`config.mk`:
```
export PLATFORM = asap7
export DESIGN_NAME = mem_access_arbiter
export DESIGN_NICKNAME = d
export VERILOG_FILES = /design/src/rtl/mem_access_arbiter.sv
export SDC_FILE = /design/constraint.sdc
export NUM_CORES = 1
export LEC_CHECK = 0
export BUFFER_PORTS_ARGS = -buffer_cell BUFx2_ASAP7_75t_R
export CAP_MARGIN = 20
export CORE_ASPECT_RATIO = 1.25
export CORE_MARGIN = 1
export CORE_UTILIZATION = 50
export CORNER = BC
export CTS_CLUSTER_DIAMETER = 50
export DETAILED_ROUTE_END_ITERATION = 8
export PLACE_DENSITY = 0.82
export SETUP_SLACK_MARGIN = 5.0
export SLEW_MARGIN = 20
export SYNTH_ARGS = -nofsm -noshare
export SYNTH_HDL_FRONTEND = slang
export SYNTH_SLANG_ARGS = --single-unit
```
`constraint.sdc`:
```
# times in ps, capacitances in fF
create_clock -name clk -period 410 [get_ports clk]
set_clock_uncertainty 10 [all_clocks]
set_input_delay 82 -clock clk [delete_from_list [all_inputs] [get_ports clk]]
set_output_delay 82 -clock clk [all_outputs]
set_load 1 [all_outputs]
```
`src/rtl/mem_access_arbiter.sv`:
```
// Round-robin arbiter sharing one memory port among NUM_CLIENTS requesters; grant and response
// routing are combinational, read ownership is tracked in an in-order tag FIFO.
module mem_access_arbiter #(
  parameter int NUM_CLIENTS = 3,
  parameter int DATA_WIDTH = 32,
  parameter int ADDR_WIDTH = 16,
  parameter int MAX_OUTSTANDING = 16,
  parameter logic [NUM_CLIENTS-1:0] WRITE_MASK = 3'b100
) (
  input  logic                                  clk,
  input  logic                                  rst_n,
  input  logic                                  start,
  input  logic [NUM_CLIENTS*ADDR_WIDTH-1:0]     client_start_addr,
  input  logic [NUM_CLIENTS-1:0]                client_req,
  input  logic [NUM_CLIENTS*DATA_WIDTH-1:0]     client_wdata,
  output logic [NUM_CLIENTS-1:0]                client_ack,
  output logic [DATA_WIDTH-1:0]                 client_rdata,
  output logic [NUM_CLIENTS-1:0]                client_rvalid,
  output logic [ADDR_WIDTH-1:0]                 mem_addr,
  output logic [DATA_WIDTH-1:0]                 mem_write_data,
  output logic                                  mem_read_valid,
  output logic                                  mem_write_valid,
  input  logic [DATA_WIDTH-1:0]                 mem_data,
  input  logic                                  mem_valid,
  output logic [$clog2(MAX_OUTSTANDING+1)-1:0]  outstanding_count,
  output logic                                  resp_error
);
  localparam int CW   = (NUM_CLIENTS > 1) ? $clog2(NUM_CLIENTS) : 1;
  localparam int PW   = $clog2(MAX_OUTSTANDING);
  localparam int CNTW = $clog2(MAX_OUTSTANDING+1);

  logic [CW-1:0]          last_grant;
  logic [CW-1:0]          grant_idx;
  logic                   grant_vld;
  logic                   grant_wr;
  logic [NUM_CLIENTS-1:0] elig;
  logic [ADDR_WIDTH-1:0]  addr_q [NUM_CLIENTS];
  logic [CW-1:0]          tag_mem [MAX_OUTSTANDING];
  logic [PW-1:0]          rd_ptr;
  logic [PW-1:0]          wr_ptr;
  logic                   tracker_full;
  logic                   tracker_empty;
  logic                   push;
  logic                   pop;
  logic                   orphan;
  int                     idx;

  assign tracker_empty = (outstanding_count == '0);
  assign tracker_full  = (outstanding_count == CNTW'(MAX_OUTSTANDING));
  // Fullness is judged on the registered count, so a same-cycle pop cannot unblock a reader.
  assign elig = client_req & (WRITE_MASK | {NUM_CLIENTS{~tracker_full}}) & {NUM_CLIENTS{~start}};

  always_comb begin
    grant_vld = 1'b0;
    grant_idx = '0;
    idx       = 0;
    for (int k = 1; k <= NUM_CLIENTS; k++) begin
      idx = (int'(last_grant) + k) % NUM_CLIENTS;
      if (!grant_vld && elig[idx]) begin
        grant_vld = 1'b1;
        grant_idx = idx[CW-1:0];
      end
    end
  end

  assign grant_wr = WRITE_MASK[grant_idx];

  always_comb begin
    client_ack      = '0;
    mem_addr        = '0;
    mem_read_valid  = 1'b0;
    mem_write_valid = 1'b0;
    mem_write_data  = '0;
    if (grant_vld) begin
      client_ack[grant_idx] = 1'b1;
      mem_addr              = addr_q[grant_idx];
      mem_read_valid        = ~grant_wr;
      mem_write_valid       = grant_wr;
      if (grant_wr)
        mem_write_data = client_wdata[grant_idx*DATA_WIDTH +: DATA_WIDTH];
    end
  end

  assign push   = mem_read_valid;
  assign pop    = mem_valid & ~start & ~tracker_empty;
  assign orphan = mem_valid & ~start & tracker_empty;

  assign client_rdata = mem_data;

  always_comb begin
    client_rvalid = '0;
    if (pop)
      client_rvalid[tag_mem[rd_ptr]] = 1'b1;
  end

  always_ff @(posedge clk) begin
    if (push)
      tag_mem[wr_ptr] <= grant_idx;
  end

  always_ff @(posedge clk or negedge rst_n) begin
    if (!rst_n) begin
      last_grant        <= CW'(NUM_CLIENTS-1);
      rd_ptr            <= '0;
      wr_ptr            <= '0;
      outstanding_count <= '0;
      resp_error        <= 1'b0;
      for (int i = 0; i < NUM_CLIENTS; i++)
        addr_q[i] <= '0;
    end else if (start) begin
      last_grant        <= CW'(NUM_CLIENTS-1);
      rd_ptr            <= '0;
      wr_ptr            <= '0;
      outstanding_count <= '0;
      resp_error        <= 1'b0;
      for (int i = 0; i < NUM_CLIENTS; i++)
        addr_q[i] <= client_start_addr[i*ADDR_WIDTH +: ADDR_WIDTH];
    end else begin
      if (grant_vld) begin
        last_grant        <= grant_idx;
        addr_q[grant_idx] <= addr_q[grant_idx] + 1'b1;
      end
      if (push)
        wr_ptr <= wr_ptr + 1'b1;
      if (pop)
        rd_ptr <= rd_ptr + 1'b1;
      if (push && !pop)
        outstanding_count <= outstanding_count + 1'b1;
      else if (pop && !push)
        outstanding_count <= outstanding_count - 1'b1;
      if (orphan)
        resp_error <= 1'b1;
    end
  end
endmodule

```
# ---- Word-level counts from Yosys, hierarchy flattened
# Memories as Yosys holds them, arrays and structs flattened.
# Index checks and enable logic that the tools add are counted.
dict set report totals {
  register_bits 64
  latch_bits 0
  mem_bits_rw 32
  rom_bits 0
  input_bits 183
  out_inout_bits 94
  word_cells 107
  memories 1
}
dict set report classes {
  addsub 8
  mul 0
  n_div 3
  magnitude_cmp 9
  eq_ne 1
  shifts 1
  muxes 49
  bitwise_logic 10
  reduce_logical 17
}
# name depth word_bits rd rd_clocked_by_memory_dff wr line_no
set mem_list {}
lappend mem_list {tag_mem 16 2 1 0 1 38} ;# logic [CW-1:0] tag_mem [MAX_OUTSTANDING];
# operator count
set op_table {}
lappend op_table {{less-than comparator 32 x 4 -> 1 bit (second input constant)} 3}
lappend op_table {{modulo 32 x 3 -> 32 bit (second input constant)} 3}
lappend op_table {{two-way mux 48 bit} 2}
lappend op_table {{variable part select 96 x 8 -> 32 bit} 1}
lappend op_table {{two-way mux 16 bit} 4}
lappend op_table {{two-way mux 32 bit} 2}
lappend op_table {{bitwise mux 48 bit} 1}
lappend op_table {{binary-select mux 16 bit (select 2 bit)} 1}
lappend op_table {{demux 16 bit (select 2 bit)} 1}
lappend op_table {{two-way mux 1 bit} 18}
lappend op_table {{adder 16 x 1 -> 16 bit (second input constant)} 1}
lappend op_table {{two-way mux 4 bit} 4}
lappend op_table {{two-way mux 5 bit} 3}
lappend op_table {{two-way mux 2 bit} 5}
lappend op_table {{adder 4 x 1 -> 4 bit (second input constant)} 2}
lappend op_table {{binary-select mux 1 bit (select 2 bit)} 4}
lappend op_table {{nonzero test 2 bit} 4}
lappend op_table {{logical AND 1 bit} 7}
lappend op_table {{adder 2 x 2 -> 3 bit (second input constant)} 2}
lappend op_table {{bitwise AND 3 bit} 2}
lappend op_table {{less-than comparator 2 x 3 -> 1 bit (second input constant)} 2}
lappend op_table {{two-way mux 3 bit} 2}
lappend op_table {{adder 5 x 1 -> 5 bit (second input constant)} 1}
lappend op_table {{== test 5 bit (second input constant)} 1}
lappend op_table {{other kinds (12)} 22}

# ---- Longest topological paths before layout
# Gate-level depths: netlist of run 1.
dict set report depth {
  depth_word 23
  depth_mapped 14
  depth_no_buf 12
}

# ---- Least setup slack after synthesis of run 1
# OpenSTA, ideal clock, no wires.
dict set report synth_path {
  path_type {input-to-reg}
  startpoint {in start}
  endpoint {reg addr_q[45] (netlist bit)}
  setup_time_ps 5.9
  arrival_ps 359.5
  required_ps 394.1
  slack_ps 34.5
  path_stages 13
  path_buffers 3
  cell_sequence {BUFx6f -> INVx2 -> AND4x1 -> OR4x2 -> BUFx6f -> AND2x2 -> OA22x2 -> OR4x1 -> BUFx3 -> OR4x1 -> NOR2x2 -> XNOR2x2 -> AO222x2}
}
dict set report synth_between {
  elab_chain_cells 20
  word_cells_on_any_way 35
  classes_between {add/sub (1); order compare (2); mux (23); bitwise (3); reduce/logical (6)}
}
# element line_no
set synth_lines {}
lappend synth_lines {{start, declared} 12} ;# input logic start,
lappend synth_lines {{inverter 1 bit} 51} ;# assign elig = client_req & (WRITE_MASK | {NUM_CLIENTS{~tracker_full}}) & {NUM_CLIENTS{~start}};
lappend synth_lines {{bitwise AND 3 bit} 51}
lappend synth_lines {{binary-select mux 1 bit (select 2 bit)} 59} ;# if (!grant_vld && elig[idx]) begin
lappend synth_lines {{two-way mux 1 bit (not written as such) (2 in series)} 59}
lappend synth_lines {{two-way mux 1 bit} 59}
lappend synth_lines {{zero test 1 bit} 59}
lappend synth_lines {{logical AND 1 bit} 59}
lappend synth_lines {{two-way mux 1 bit} 59}
lappend synth_lines {{[3 not listed]} n/a}
lappend synth_lines {{inverter 2 -> 3 bit (not written as such)} 121} ;# addr_q[grant_idx] <= addr_q[grant_idx] + 1'b1;
lappend synth_lines {{binary-select mux 16 bit (select 2 bit) (tied with other cells)} 121}
lappend synth_lines {{two-way mux 16 bit (not written as such) or logical AND 1 bit (tied branches)} 121}
lappend synth_lines {{two-way mux 16 bit (not written as such)} 121}
lappend synth_lines {{adder 16 x 1 -> 16 bit or demux 16 bit (select 2 bit) (tied branches)} 121}
lappend synth_lines {{bitwise mux 48 bit} 121}
lappend synth_lines {{two-way mux 48 bit} 119} ;# if (grant_vld) begin
lappend synth_lines {{two-way mux 48 bit} 110} ;# end else if (start) begin
lappend synth_lines {{end signal, assigned by index} 117} ;# addr_q[i] <= client_start_addr[i*ADDR_WIDTH +: ADDR_WIDTH];
lappend synth_lines {{end signal, assigned by index} 121}
lappend synth_lines {{end, declared} 37} ;# logic [ADDR_WIDTH-1:0] addr_q [NUM_CLIENTS];
# Several ways; a longest one is shown, not always the timed one. The select of a mux whose other input is x is not followed.
# A chain may end at the register's enable or synchronous reset.

# ---- Final worst setup path of run 1
dict set report layout_path {
  startpoint {reg outstanding_count[0]}
  endpoint {out mem_addr[15]}
}
dict set report layout_between {
  elab_chain_cells 19
  word_cells_on_any_way 28
  classes_between {eq/ne (1); mux (19); bitwise (4); reduce/logical (4)}
}
# element line_no
set layout_lines {}
lappend layout_lines {{start, declared} 25} ;# output logic [$clog2(MAX_OUTSTANDING+1)-1:0] outstanding_count,
lappend layout_lines {{start signal, assigned} 128} ;# outstanding_count <= outstanding_count + 1'b1;
lappend layout_lines {{start signal, assigned} 130} ;# outstanding_count <= outstanding_count - 1'b1;
lappend layout_lines {{== test 5 bit *} 49} ;# assign tracker_full = (outstanding_count == CNTW'(MAX_OUTSTANDING));
lappend layout_lines {{inverter 1 bit *} 51}
lappend layout_lines {{bitwise AND 3 bit * (2 in series)} 51}
lappend layout_lines {{binary-select mux 1 bit (select 2 bit)} 59}
lappend layout_lines {{two-way mux 1 bit (not written as such) (2 in series)} 59}
lappend layout_lines {{two-way mux 1 bit} 59}
lappend layout_lines {{zero test 1 bit} 59}
lappend layout_lines {{logical AND 1 bit} 59}
lappend layout_lines {{two-way mux 1 bit} 59}
lappend layout_lines {{zero test 1 bit} 59}
lappend layout_lines {{logical AND 1 bit} 59}
lappend layout_lines {{two-way mux 2 bit} 59}
lappend layout_lines {{inverter 2 -> 3 bit (not written as such)} 76} ;# mem_addr = addr_q[grant_idx];
lappend layout_lines {{binary-select mux 16 bit (select 2 bit)} 76}
lappend layout_lines {{two-way mux 16 bit (not written as such) (2 in series)} 76}
lappend layout_lines {{two-way mux 16 bit *} 74} ;# if (grant_vld) begin
lappend layout_lines {{end, declared} 19} ;# output logic [ADDR_WIDTH-1:0] mem_addr,
# Mark *: on every way between the ends. The rest lies on a longest branch, timed or not. The select of a mux whose other input is x is not followed.

==> impl_metrics.tcl, run 1 <==
set metrics [dict create \
    die_w_um 13.7 \
    final_nets 999 \
    crit_fanout 15 \
    numCtsBuffers 9 \
    post-place-ws_ps -7.09 \
    final_cell_mix "BUFx2 (149), NOR2x1 (89), DFFASRHQNx1 (64), TIEHIx1 (64), AND3x1 (51)" \
    criticalPathCategory "reg2out" \
    syn_avg_cell_area_um2 0.134 \
    drc 0 \
    synth_warnings 1 \
    slowest_stage "DFFASRHQNx1" \
    dp.cells 907 \
    fmax_mhz 2550 \
    gp_congestion 0.572 \
    finalNonFillerCells 927 \
    setup_viol 0 \
    path_clk_slew_ps 22 \
    synth_seq_area_share_pct 38.9 \
    worstPathArrival_ps 300 \
    worst_path_largest_cell_delay_ps 48 \
    finalMaxSlewViolations 0 \
    drive_gt1_share_pct 38.7 \
    end_kind "output pin" \
    num_rows 54 \
    regArea_um2 33.6 \
    finalCoreUtilization_pct 59.2 \
    finalCriticalPeriod_ps 392 \
    async_flop_share_pct 66.7 \
    vias_per_cell 7.22 \
    dieHeight_um 16.7 \
    drt_iter0_drc 193 \
    wl_m4_um 243 \
    critPathLaunchType "register" \
    cp_cell_sequence "AND4x2 > AND2x4 > AO21x2 > NAND2x2 > BUFx3 > OA211x2 > AO21x1 > AND2x2 > BUFx2" \
    drt_pass1_iterations 4 \
    wl_m3_um 955 \
    hold_class "reg2reg" \
    wl_um 1960 \
    dp_hpwl_um 1410 \
    antenna_left 0 \
    fill_cells 895 \
    wl_m2_um 642 \
    grt_max_degree 54 \
    grt_pass1_vias 6282 \
    worst_ep_required_time_ps 318 \
    yosysUniqueCellTypes 44 \
    vias 6691 \
    start_util_pct 50.5 \
    path_delay_family "simple AND/OR/NAND/NOR gates" \
    dieArea_um2 229 \
    synthCells 646 \
    clock_path_buffers 2 \
    pwr_density_cell_nw_per_um2 14100 \
    max_slew.worst_pin.slew_ps 166 \
    cts_tree "built" \
    clk-insertion-delay-late_ps 51 \
    core_area_um2 171 \
    fin_ws_ps 18.1 \
    top_level_ports 277 \
    synthesis.area_um2 86.3 \
    cts_root_buf "BUFx4" \
    overflow 0 \
    num_antenna_cells 0 \
    layout_commonest_cell "BUFx2" \
    vdd_ir_drop_max_v 0.00359 \
    htreeDepth 3 \
    portBuffers 148 \
    critPathBufInv 2 \
    synth_flop_cell "DFFASRHQNx1" \
    total_power_w 0.00142 \
    grt_pass1_wl_um 3060 \
    maxSlewHeadroom_pct 48.2 \
    rsz0062_at_grt "false" \
    ys_ff_latch 96 \
    fin_hold_ws_ps 26.2 \
    detail_route.wl_per_cell_um 2.11 \
    maxCapViolations 0 \
    syn_to_final_growth_pct 17.2 \
    leakage_nw 53.1 \
    grtUsageTotal_pct 10.3 \
    multi_input_area_um2 44.1 \
    hold_viol 0 \
    status "finished clean" \
    cts_sinks 96 \
    finalCritPeriodShare_pct 95.6 \
]
## power by group
group | internal, W | leakage, nW | switching, W
combinational | 0.000339 | 39.6 | 0.000321
clock | 0.000117 | 1.77 | 0.000131
sequential | 0.000448 | 11.7 | 0.0000661
## stage by stage
stage                     area, µm²  setup TNS (ps)
final                           101               0
after floorplan                89.0               0
after CTS                       101               0
after global placement         98.4           -6.81
after global routing            101               0
after detailed placement       98.4           -10.6
## path summary, 6_finish.rpt
kind,start,end,slack [ps],depth (start not counted)
worst max-delay path,outstanding_count[0],mem_addr[15],18,9
worst min-delay path,tag_mem[2][1],tag_mem[2][1],26,1
worst max register to register,outstanding_count[0],addr_q[45],39,11
worst min register to register,tag_mem[2][1],tag_mem[2][1],26,1
max in group asynchronous,rst_n,outstanding_count[1],264,2
min in group asynchronous,rst_n,addr_q[20],48,1
## cells in the mapped netlist (2+ instances only)
cell type	instances	area (µm²)
AOI21x1	3	0.350
AO32x1	16	1.87
AND2x2	42	3.67
BUFx2	73	5.32
OA22x2	12	1.75
OR3x1	11	0.962
AND4x1	5	0.510
NAND2x1	17	1.49
OAI21x1	9	1.05
NOR2x1	89	7.79
BUFx6f	3	0.437
BUFx12f	2	0.525
AO221x1	38	5.54
XNOR2x2	4	0.642
INVx2	2	0.117
FAx1	2	0.408
OA211x2	10	1.17
DFFHQNx1	32	9.33
AO21x1	45	3.94
OR2x2	12	1.05
OR4x2	2	0.233
AND3x1	51	4.46
OR4x1	7	0.714
AO222x2	4	0.700
BUFx3	2	0.175
XOR2x2	11	1.76
INVx1	43	1.88
NAND2x2	2	0.292
OA21x2	19	1.94
DFFASRHQNx1	64	24.3
## state kept, by name, summed over array words and instances, names as in the netlist
signal / cells
outstanding_count: 5
tag_mem: 32
rd_ptr: 4
addr_q: 48
wr_ptr: 4
last_grant: 2
resp_error: 1
## layout make-up
class / instances / share of cell area (%)
multi-input combinational: 423 / 43.6
sequential: 96 / 33.2
timing repair buffer: 174 / 12.9
tap: 108 / 3.11
tie: 64 / 2.77
inverter: 46 / 2.08
clock buffer: 13 / 1.73
clock inverter: 3 / 0.562
## timing repair
item,in CTS,in global routing
endpoints found under the setup margin,8,5
setup buffers,2,2
resized for setup,1,0
pin swaps,1,1
hold buffers,0,0
## logic make-up after synthesis
family                   share of synthesized area (%)
AND/OR/NAND/NOR                                   25.6
AO/OA/AOI/OAI                                     22.0
buffers and inverters                             9.90
flip-flops                                        38.9
XOR/XNOR                                          2.99
adder cells (fa/ha/maj)                          0.473
other                                           0.0507
## worst register-to-register path, stage by stage (launching register included)
cell	delay (ps)
DFFASRHQNx1	48
AND4x2	34
AND2x4	17
AO21x2	28
NAND2x2	17
BUFx3	22
OA22x2	22
OR4x1	48
OR4x1	49
NOR2x2	15
XNOR2x2	28
AO222x2	30
## metal layers
metal,up-vias,GRT usage [%],part of all wire (%)
M6,6,0.463,0.41
M5,26,3.95,5.4
M1,2485,-,-
M4,137,2.42,12
M3,549,20.9,49
M2,3488,22.6,33
M7,-,0,0
Power figures use the tool's default switching activity.
==> run 2: changes to the inputs <==
--- a/config.mk
+++ b/config.mk
@@ -9,11 +9,11 @@
 export CAP_MARGIN = 20
 export CORE_ASPECT_RATIO = 1.25
 export CORE_MARGIN = 1
-export CORE_UTILIZATION = 50
+export CORE_UTILIZATION = 46
 export CORNER = BC
 export CTS_CLUSTER_DIAMETER = 50
 export DETAILED_ROUTE_END_ITERATION = 8
-export PLACE_DENSITY = 0.82
+export PLACE_DENSITY = 0.8
 export SETUP_SLACK_MARGIN = 5.0
 export SLEW_MARGIN = 20
 export SYNTH_ARGS = -nofsm -noshare
==> constraint.sdc (replaced) <==
# times in ps, capacitances in fF
create_clock -name clk -period 315 [get_ports clk]
set_clock_uncertainty 10 [all_clocks]
set_input_delay 63 -clock clk [delete_from_list [all_inputs] [get_ports clk]]
set_output_delay 63 -clock clk [all_outputs]
set_load 1 [all_outputs]
==> run 2 against run 1 <==
The flow now finishes with violations (setup timing). First-iteration DRC count grew 29%. Flip-flop and latch count is the same. Clock power grew 3%. Sequential share of layout area shrank 3.1 points. Sequential power grew 30%. Global-route usage shrank 0.11 points. Largest cell class unchanged.
==> impl_metrics.tcl, run 2 (synthesis gave the netlist of run 1 again) <==
set metrics [dict create \
    htreeDepth 3 \
    violations "setup timing" \
    core_area_um2 185 \
    regMostFlops "addr_q" \
    antenna_left 0 \
    clk-insertion-delay-late_ps 50 \
    swShare_pct 35.2 \
    path_clk_slew_ps 20 \
    fill_cells 907 \
    rrSetupSlack_ps -33 \
    cts_hold_buf 0 \
    num_antenna_cells 0 \
    finalCritPeriodShare_pct 112 \
    drive_gt1_share_pct 45.4 \
    fin_ws_ps -37.7 \
    post-place-ws_ps -47.6 \
    drt_pass1_iterations 4 \
    clock_path_buffers 2 \
    timing.rr.start "outstanding_count[2]" \
    portBuffers 148 \
    seqPwrFrac_pct 33.2 \
    combPwrFrac_pct 54.2 \
    largest_register_ffs 48 \
    leakage_nw 64.8 \
    final_cell_mix "BUFx3 (130), BUFx2 (107), NOR2x1 (86), DFFASRHQNx1 (64), TIEHIx1 (64)" \
    vdd_ir_drop_max_v 0.00403 \
    grtUsageTotal_pct 10.1 \
    dieArea_um2 247 \
    dp_hpwl_um 1520 \
    grt_pass1_vias 6525 \
    worst_ep_required_time_ps 242 \
    routed.top_layer "M6" \
    final.setup.tns_ps -1346 \
    hold_viol 0 \
    cp_num_cells 11 \
    num_rows 56 \
    die_w_um 14.2 \
    crit_fanout 7 \
    worst_path_largest_cell_delay_ps 45 \
    internal_power_w 0.00131 \
    r2r_cells 12 \
    vias_per_cell 7.00 \
    wl_m4_um 272 \
    worstPathArrival_ps 280 \
    gp_congestion 0.559 \
    grt_pass1_wl_um 3190 \
    vias 7131 \
    criticalPathCategory "reg2out" \
    drc 0 \
    reg_top3 "addr_q x48, tag_mem x32, outstanding_count x5" \
    detail_route.wl_per_cell_um 2.05 \
    top_level_ports 277 \
    maxCapViolations 0 \
    final_nets 1086 \
    pwr_density_cell_nw_per_um2 18100 \
    end_kind "output pin" \
    start_util_pct 46.8 \
    dieHeight_um 17.3 \
    maxSlewHeadroom_pct 64.4 \
    wl_m2_um 647 \
    cts_tree "built" \
    status "finished, violations left" \
    reg2reg_to "addr_q[45]" \
    layout_commonest_cell "BUFx3" \
    path_delay_family "simple AND/OR/NAND/NOR gates" \
    cts_root_buf "BUFx4" \
    grt_max_degree 54 \
    max_slew.worst_pin.slew_ps 114 \
    slowest_stage "DFFASRHQNx1" \
    finalMaxSlewViolations 0 \
    fin_hold_ws_ps 15.8 \
    critPathLaunchType "register" \
    switching_power_w 0.000710 \
    cts_sinks 96 \
    wl_um 2090 \
    wl_m3_um 1050 \
    overflow 0 \
    drt_iter0_drc 249 \
    finalCriticalPeriod_ps 353 \
    cp_cell_sequence "AND4x2 > AND2x4 > OR4x2 > INVx4 > BUFx6f > BUFx12f > NAND2x1 > OA211x2 > AO21x1 > AND2x2 > BUFx3" \
    rsz0062_at_grt "true" \
    syn_to_final_growth_pct 29.4 \
    setup_viol 61 \
    critPathBufInv 4 \
    numCtsBuffers 9 \
    clkPwrFrac_pct 12.6 \
    hold_class "in2async" \
    fmax_mhz 2840 \
]
[run 2: timing repair]
action	in CTS	in global routing
gates resized for setup	38	68
pin swaps	19	30
setup buffers	22	12
gates cloned	1	4
endpoints found under the setup margin	93	94
[run 2: metrics by stage]
stage / util, % / power (W) / cell area (µm²) / std cells
2_1_floorplan: - / 0.00141 / 89.4 / 709
3_3_place_gp: 56.4 / 0.00163 / 104 / 968
3_5_place_dp: 56.4 / 0.00164 / 104 / 968
4_1_cts: 59.0 / 0.00195 / 109 / 1007
5_1_grt: 60.5 / 0.00208 / 112 / 1018
6_report: 60.5 / 0.00202 / 112 / 1018
[run 2: final cells by class]
| cell class | count | area [µm²] | share of cell area (%) |
|---|---|---|---|
| multi-input combinational | 423 | 44.7 | 40.0 |
| timing repair buffer | 261 | 23.6 | 21.1 |
| sequential | 96 | 33.6 | 30.1 |
| clock buffer | 14 | 1.40 | 1.25 |
| tie | 64 | 2.80 | 2.51 |
| clock inverter | 2 | 0.131 | 0.118 |
| inverter | 46 | 2.20 | 1.97 |
| tap | 112 | 3.27 | 2.93 |
[run 2: worst max path at each step]
stage                                     from           end  slack (ps)
after detailed placement         client_req[0]    addr_q[45]         -48
final                     outstanding_count[1]  mem_addr[15]         -38
after global routing      outstanding_count[1]  mem_addr[15]         -46
after global placement           client_req[0]    addr_q[45]         -47
after floorplan                          start    addr_q[45]         -34
after CTS                 outstanding_count[0]  mem_addr[15]         -37
[run 2: power groups by stage]
stage	registers [W]	clock network [W]	logic, W
6_report	0.000670	0.000255	0.00110
5_1_grt	0.000676	0.000266	0.00114
4_1_cts	0.000667	0.000255	0.00102
3_5_place_dp	0.000683	0	0.000954
3_3_place_gp	0.000683	0	0.000947
2_1_floorplan	0.000669	0	0.000740
[run 2: worst register-to-register path, stage delays in order (launching register included)]
cell,delay [ps]
DFFASRHQNx1,45
AND4x2,30
AND2x4,17
OR4x2,18
INVx4,7
BUFx4f,19
AO32x1,29
OA22x2,20
OR5x1,40
OR4x2,41
NOR2x2,12
XNOR2x2,27
AO222x2,29
[run 2: per-layer routing]
layer / global-route usage [%] / vias to the layer above
M7: 0 / -
M5: 3.47 / 12
M1: - / 2660
M2: 21.6 / 3760
M4: 3.52 / 159
M6: 0.158 / 0
M3: 21.0 / 540
==> run 3: changes to the inputs <==
==> constraint.sdc (replaced) <==
# times in ps, capacitances in fF
create_clock -name clk -period 310 [get_ports clk]
set_clock_uncertainty 10 [all_clocks]
set_input_delay 62 -clock clk [delete_from_list [all_inputs] [get_ports clk]]
set_output_delay 62 -clock clk [all_outputs]
set_load 1 [all_outputs]
==> run 3 against run 2 <==
The flow still finishes with violations (setup timing). Flip-flop and latch count stayed put. Non-clock buffer count is 2 higher. Total power increased by 2.9%. Clock power rose by 16%. Critical path type unchanged.
==> impl_metrics.tcl, run 3 (synthesis gave the netlist of run 1 again) <==
set metrics [dict create \
    status "finished, violations left" \
    violations "setup timing" \
    cts_root_buf "BUFx4" \
    start_util_pct 46.8 \
    vdd_ir_drop_max_v 0.00473 \
    fin_hold_ws_ps 14.4 \
    finalCritPeriodShare_pct 114 \
    end_kind "output pin" \
    finalCoreUtilization_pct 60.7 \
    portBuffers 148 \
    final_nets 1088 \
    crit_fanout 6 \
    dieHeight_um 17.3 \
    design_area_um2 112 \
    maxSlewHeadroom_pct 65.8 \
    dp_hpwl_um 1540 \
    min_path_cells 3 \
    drive_gt1_share_pct 45.2 \
    largest_register_ffs 48 \
    vias 7211 \
    num_rows 56 \
    cts_hold_buf 0 \
    worst_ep_required_time_ps 238 \
    clk-insertion-delay-late_ps 51 \
    total_power_w 0.00208 \
    cts_tree "built" \
    gp_congestion 0.559 \
    reg2reg_to "addr_q[42]" \
    cp_cell_sequence "AND4x2 > AND2x4 > OR4x2 > INVx5 > BUFx6f > BUFx12f > NAND2x1 > OA211x2 > AO21x1 > AND2x2 > BUFx3" \
    drc 0 \
    pwr_density_cell_nw_per_um2 18600 \
    finalMaxSlewViolations 0 \
    maxCapViolations 0 \
    htreeDepth 3 \
    setup_viol 80 \
    drt_iter0_drc 196 \
    rsz0062_at_grt "true" \
    numCtsBuffers 9 \
    timing.rr.start "outstanding_count[3]" \
    regMostFlops "addr_q" \
    hp-start "client_start_addr[14]" \
    clock_path_buffers 2 \
    overflow 0 \
    worst_path_largest_cell_delay_ps 46 \
    top_level_ports 277 \
    hold_class "in2reg" \
    critPathLaunchType "register" \
    drt_pass1_iterations 4 \
    final.setup.tns_ps -1540 \
    routed.top_layer "M6" \
    hold_viol 0 \
    fin_ws_ps -41.9 \
    cts_sinks 96 \
    r2r_cells 13 \
    core_area_um2 185 \
    wl_m2_um 685 \
    grt_pass1_vias 6793 \
    path_clk_slew_ps 24 \
    layout_commonest_cell "BUFx3" \
    leakage_nw 65.6 \
    hold_end "addr_q[46]" \
    num_antenna_cells 0 \
    vias_per_cell 7.07 \
    grtUsageTotal_pct 10.7 \
    wl_m3_um 1130 \
    worstPathArrival_ps 280 \
    wl_m4_um 234 \
    wl_um 2180 \
    syn_to_final_growth_pct 29.8 \
    grt_max_degree 54 \
    criticalPathCategory "reg2out" \
    detail_route.wl_per_cell_um 2.14 \
    grt_pass1_wl_um 3380 \
    reg_top3 "addr_q x48, tag_mem x32, outstanding_count x5" \
    final_cell_mix "BUFx3 (127), BUFx2 (105), NOR2x1 (87), DFFASRHQNx1 (64), TIEHIx1 (64)" \
    finalCriticalPeriod_ps 352 \
    rrSetupSlack_ps -37 \
    dieArea_um2 247 \
    place_area_um2 104 \
    fmax_mhz 2840 \
    antenna_left 0 \
    die_w_um 14.2 \
    max_slew.worst_pin.slew_ps 109 \
    slowest_stage "DFFASRHQNx1" \
]
-- run 3: cell types whose count changed in the layout (fill, tap and decap cells not counted), sizes merged --
cell  change
BUF       +2
-- run 3: worst max-delay path: cells and delay by family, from the launching register on --
kind                   cells  cell delay (ps)
buffers and inverters      4               46
AND/OR/NAND/NOR            5               91
flip-flops                 1               46
AO/OA/AOI/OAI              2               43
-- run 3: repair_timing --
action / in CTS / in global routing
pin swaps: 22 / 18
cloned: 3 / 0
gates resized for setup: 76 / 19
hold endpoints to repair: 0 / 0
endpoints found under the setup margin: 109 / 100
setup buffers: 26 / 14
-- run 3: layout make-up --
cell class,count,area [µm²]
tap,112,3.27
timing repair buffer,263,23.8
fill,978,72.5
sequential,96,33.6
tie,64,2.80
clock inverter,2,0.146
clock buffer,14,1.74
multi-input combinational,423,44.5
inverter,46,2.19
-- run 3: worst max path at each step --
stage | startpoint | end | slack (ps) | depth (start not counted)
after floorplan | start | addr_q[45] | -38 | 13
after global placement | client_req[0] | addr_q[42] | -57 | 13
after detailed placement | client_req[0] | addr_q[42] | -58 | 13
after CTS | outstanding_count[0] | mem_addr[15] | -41 | 11
after global routing | outstanding_count[3] | mem_addr[15] | -49 | 11
final | outstanding_count[3] | mem_addr[15] | -42 | 11
-- run 3: per-stage QoR --
stage / setup WS, ps / std cells
after detailed placement: -57.6 / 964
after global placement: -56.9 / 964
final: -41.9 / 1020
after floorplan: -37.6 / 709
after global routing: -49.0 / 1020
after CTS: -40.9 / 1008
-- run 3: power by group --
group          total [W]  switching [W]  internal (W)
registers       0.000681      0.0000887      0.000593
logic            0.00110       0.000480      0.000621
clock network   0.000297       0.000156      0.000141
-- run 3: routing by layer --
layer  vias to the layer above  track usage [%]
M3                         546             22.8
M6                           0            0.449
M5                          20             3.71
M4                         166             2.63
M1                        2663                -
M2                        3816             22.9
M7                           -                0
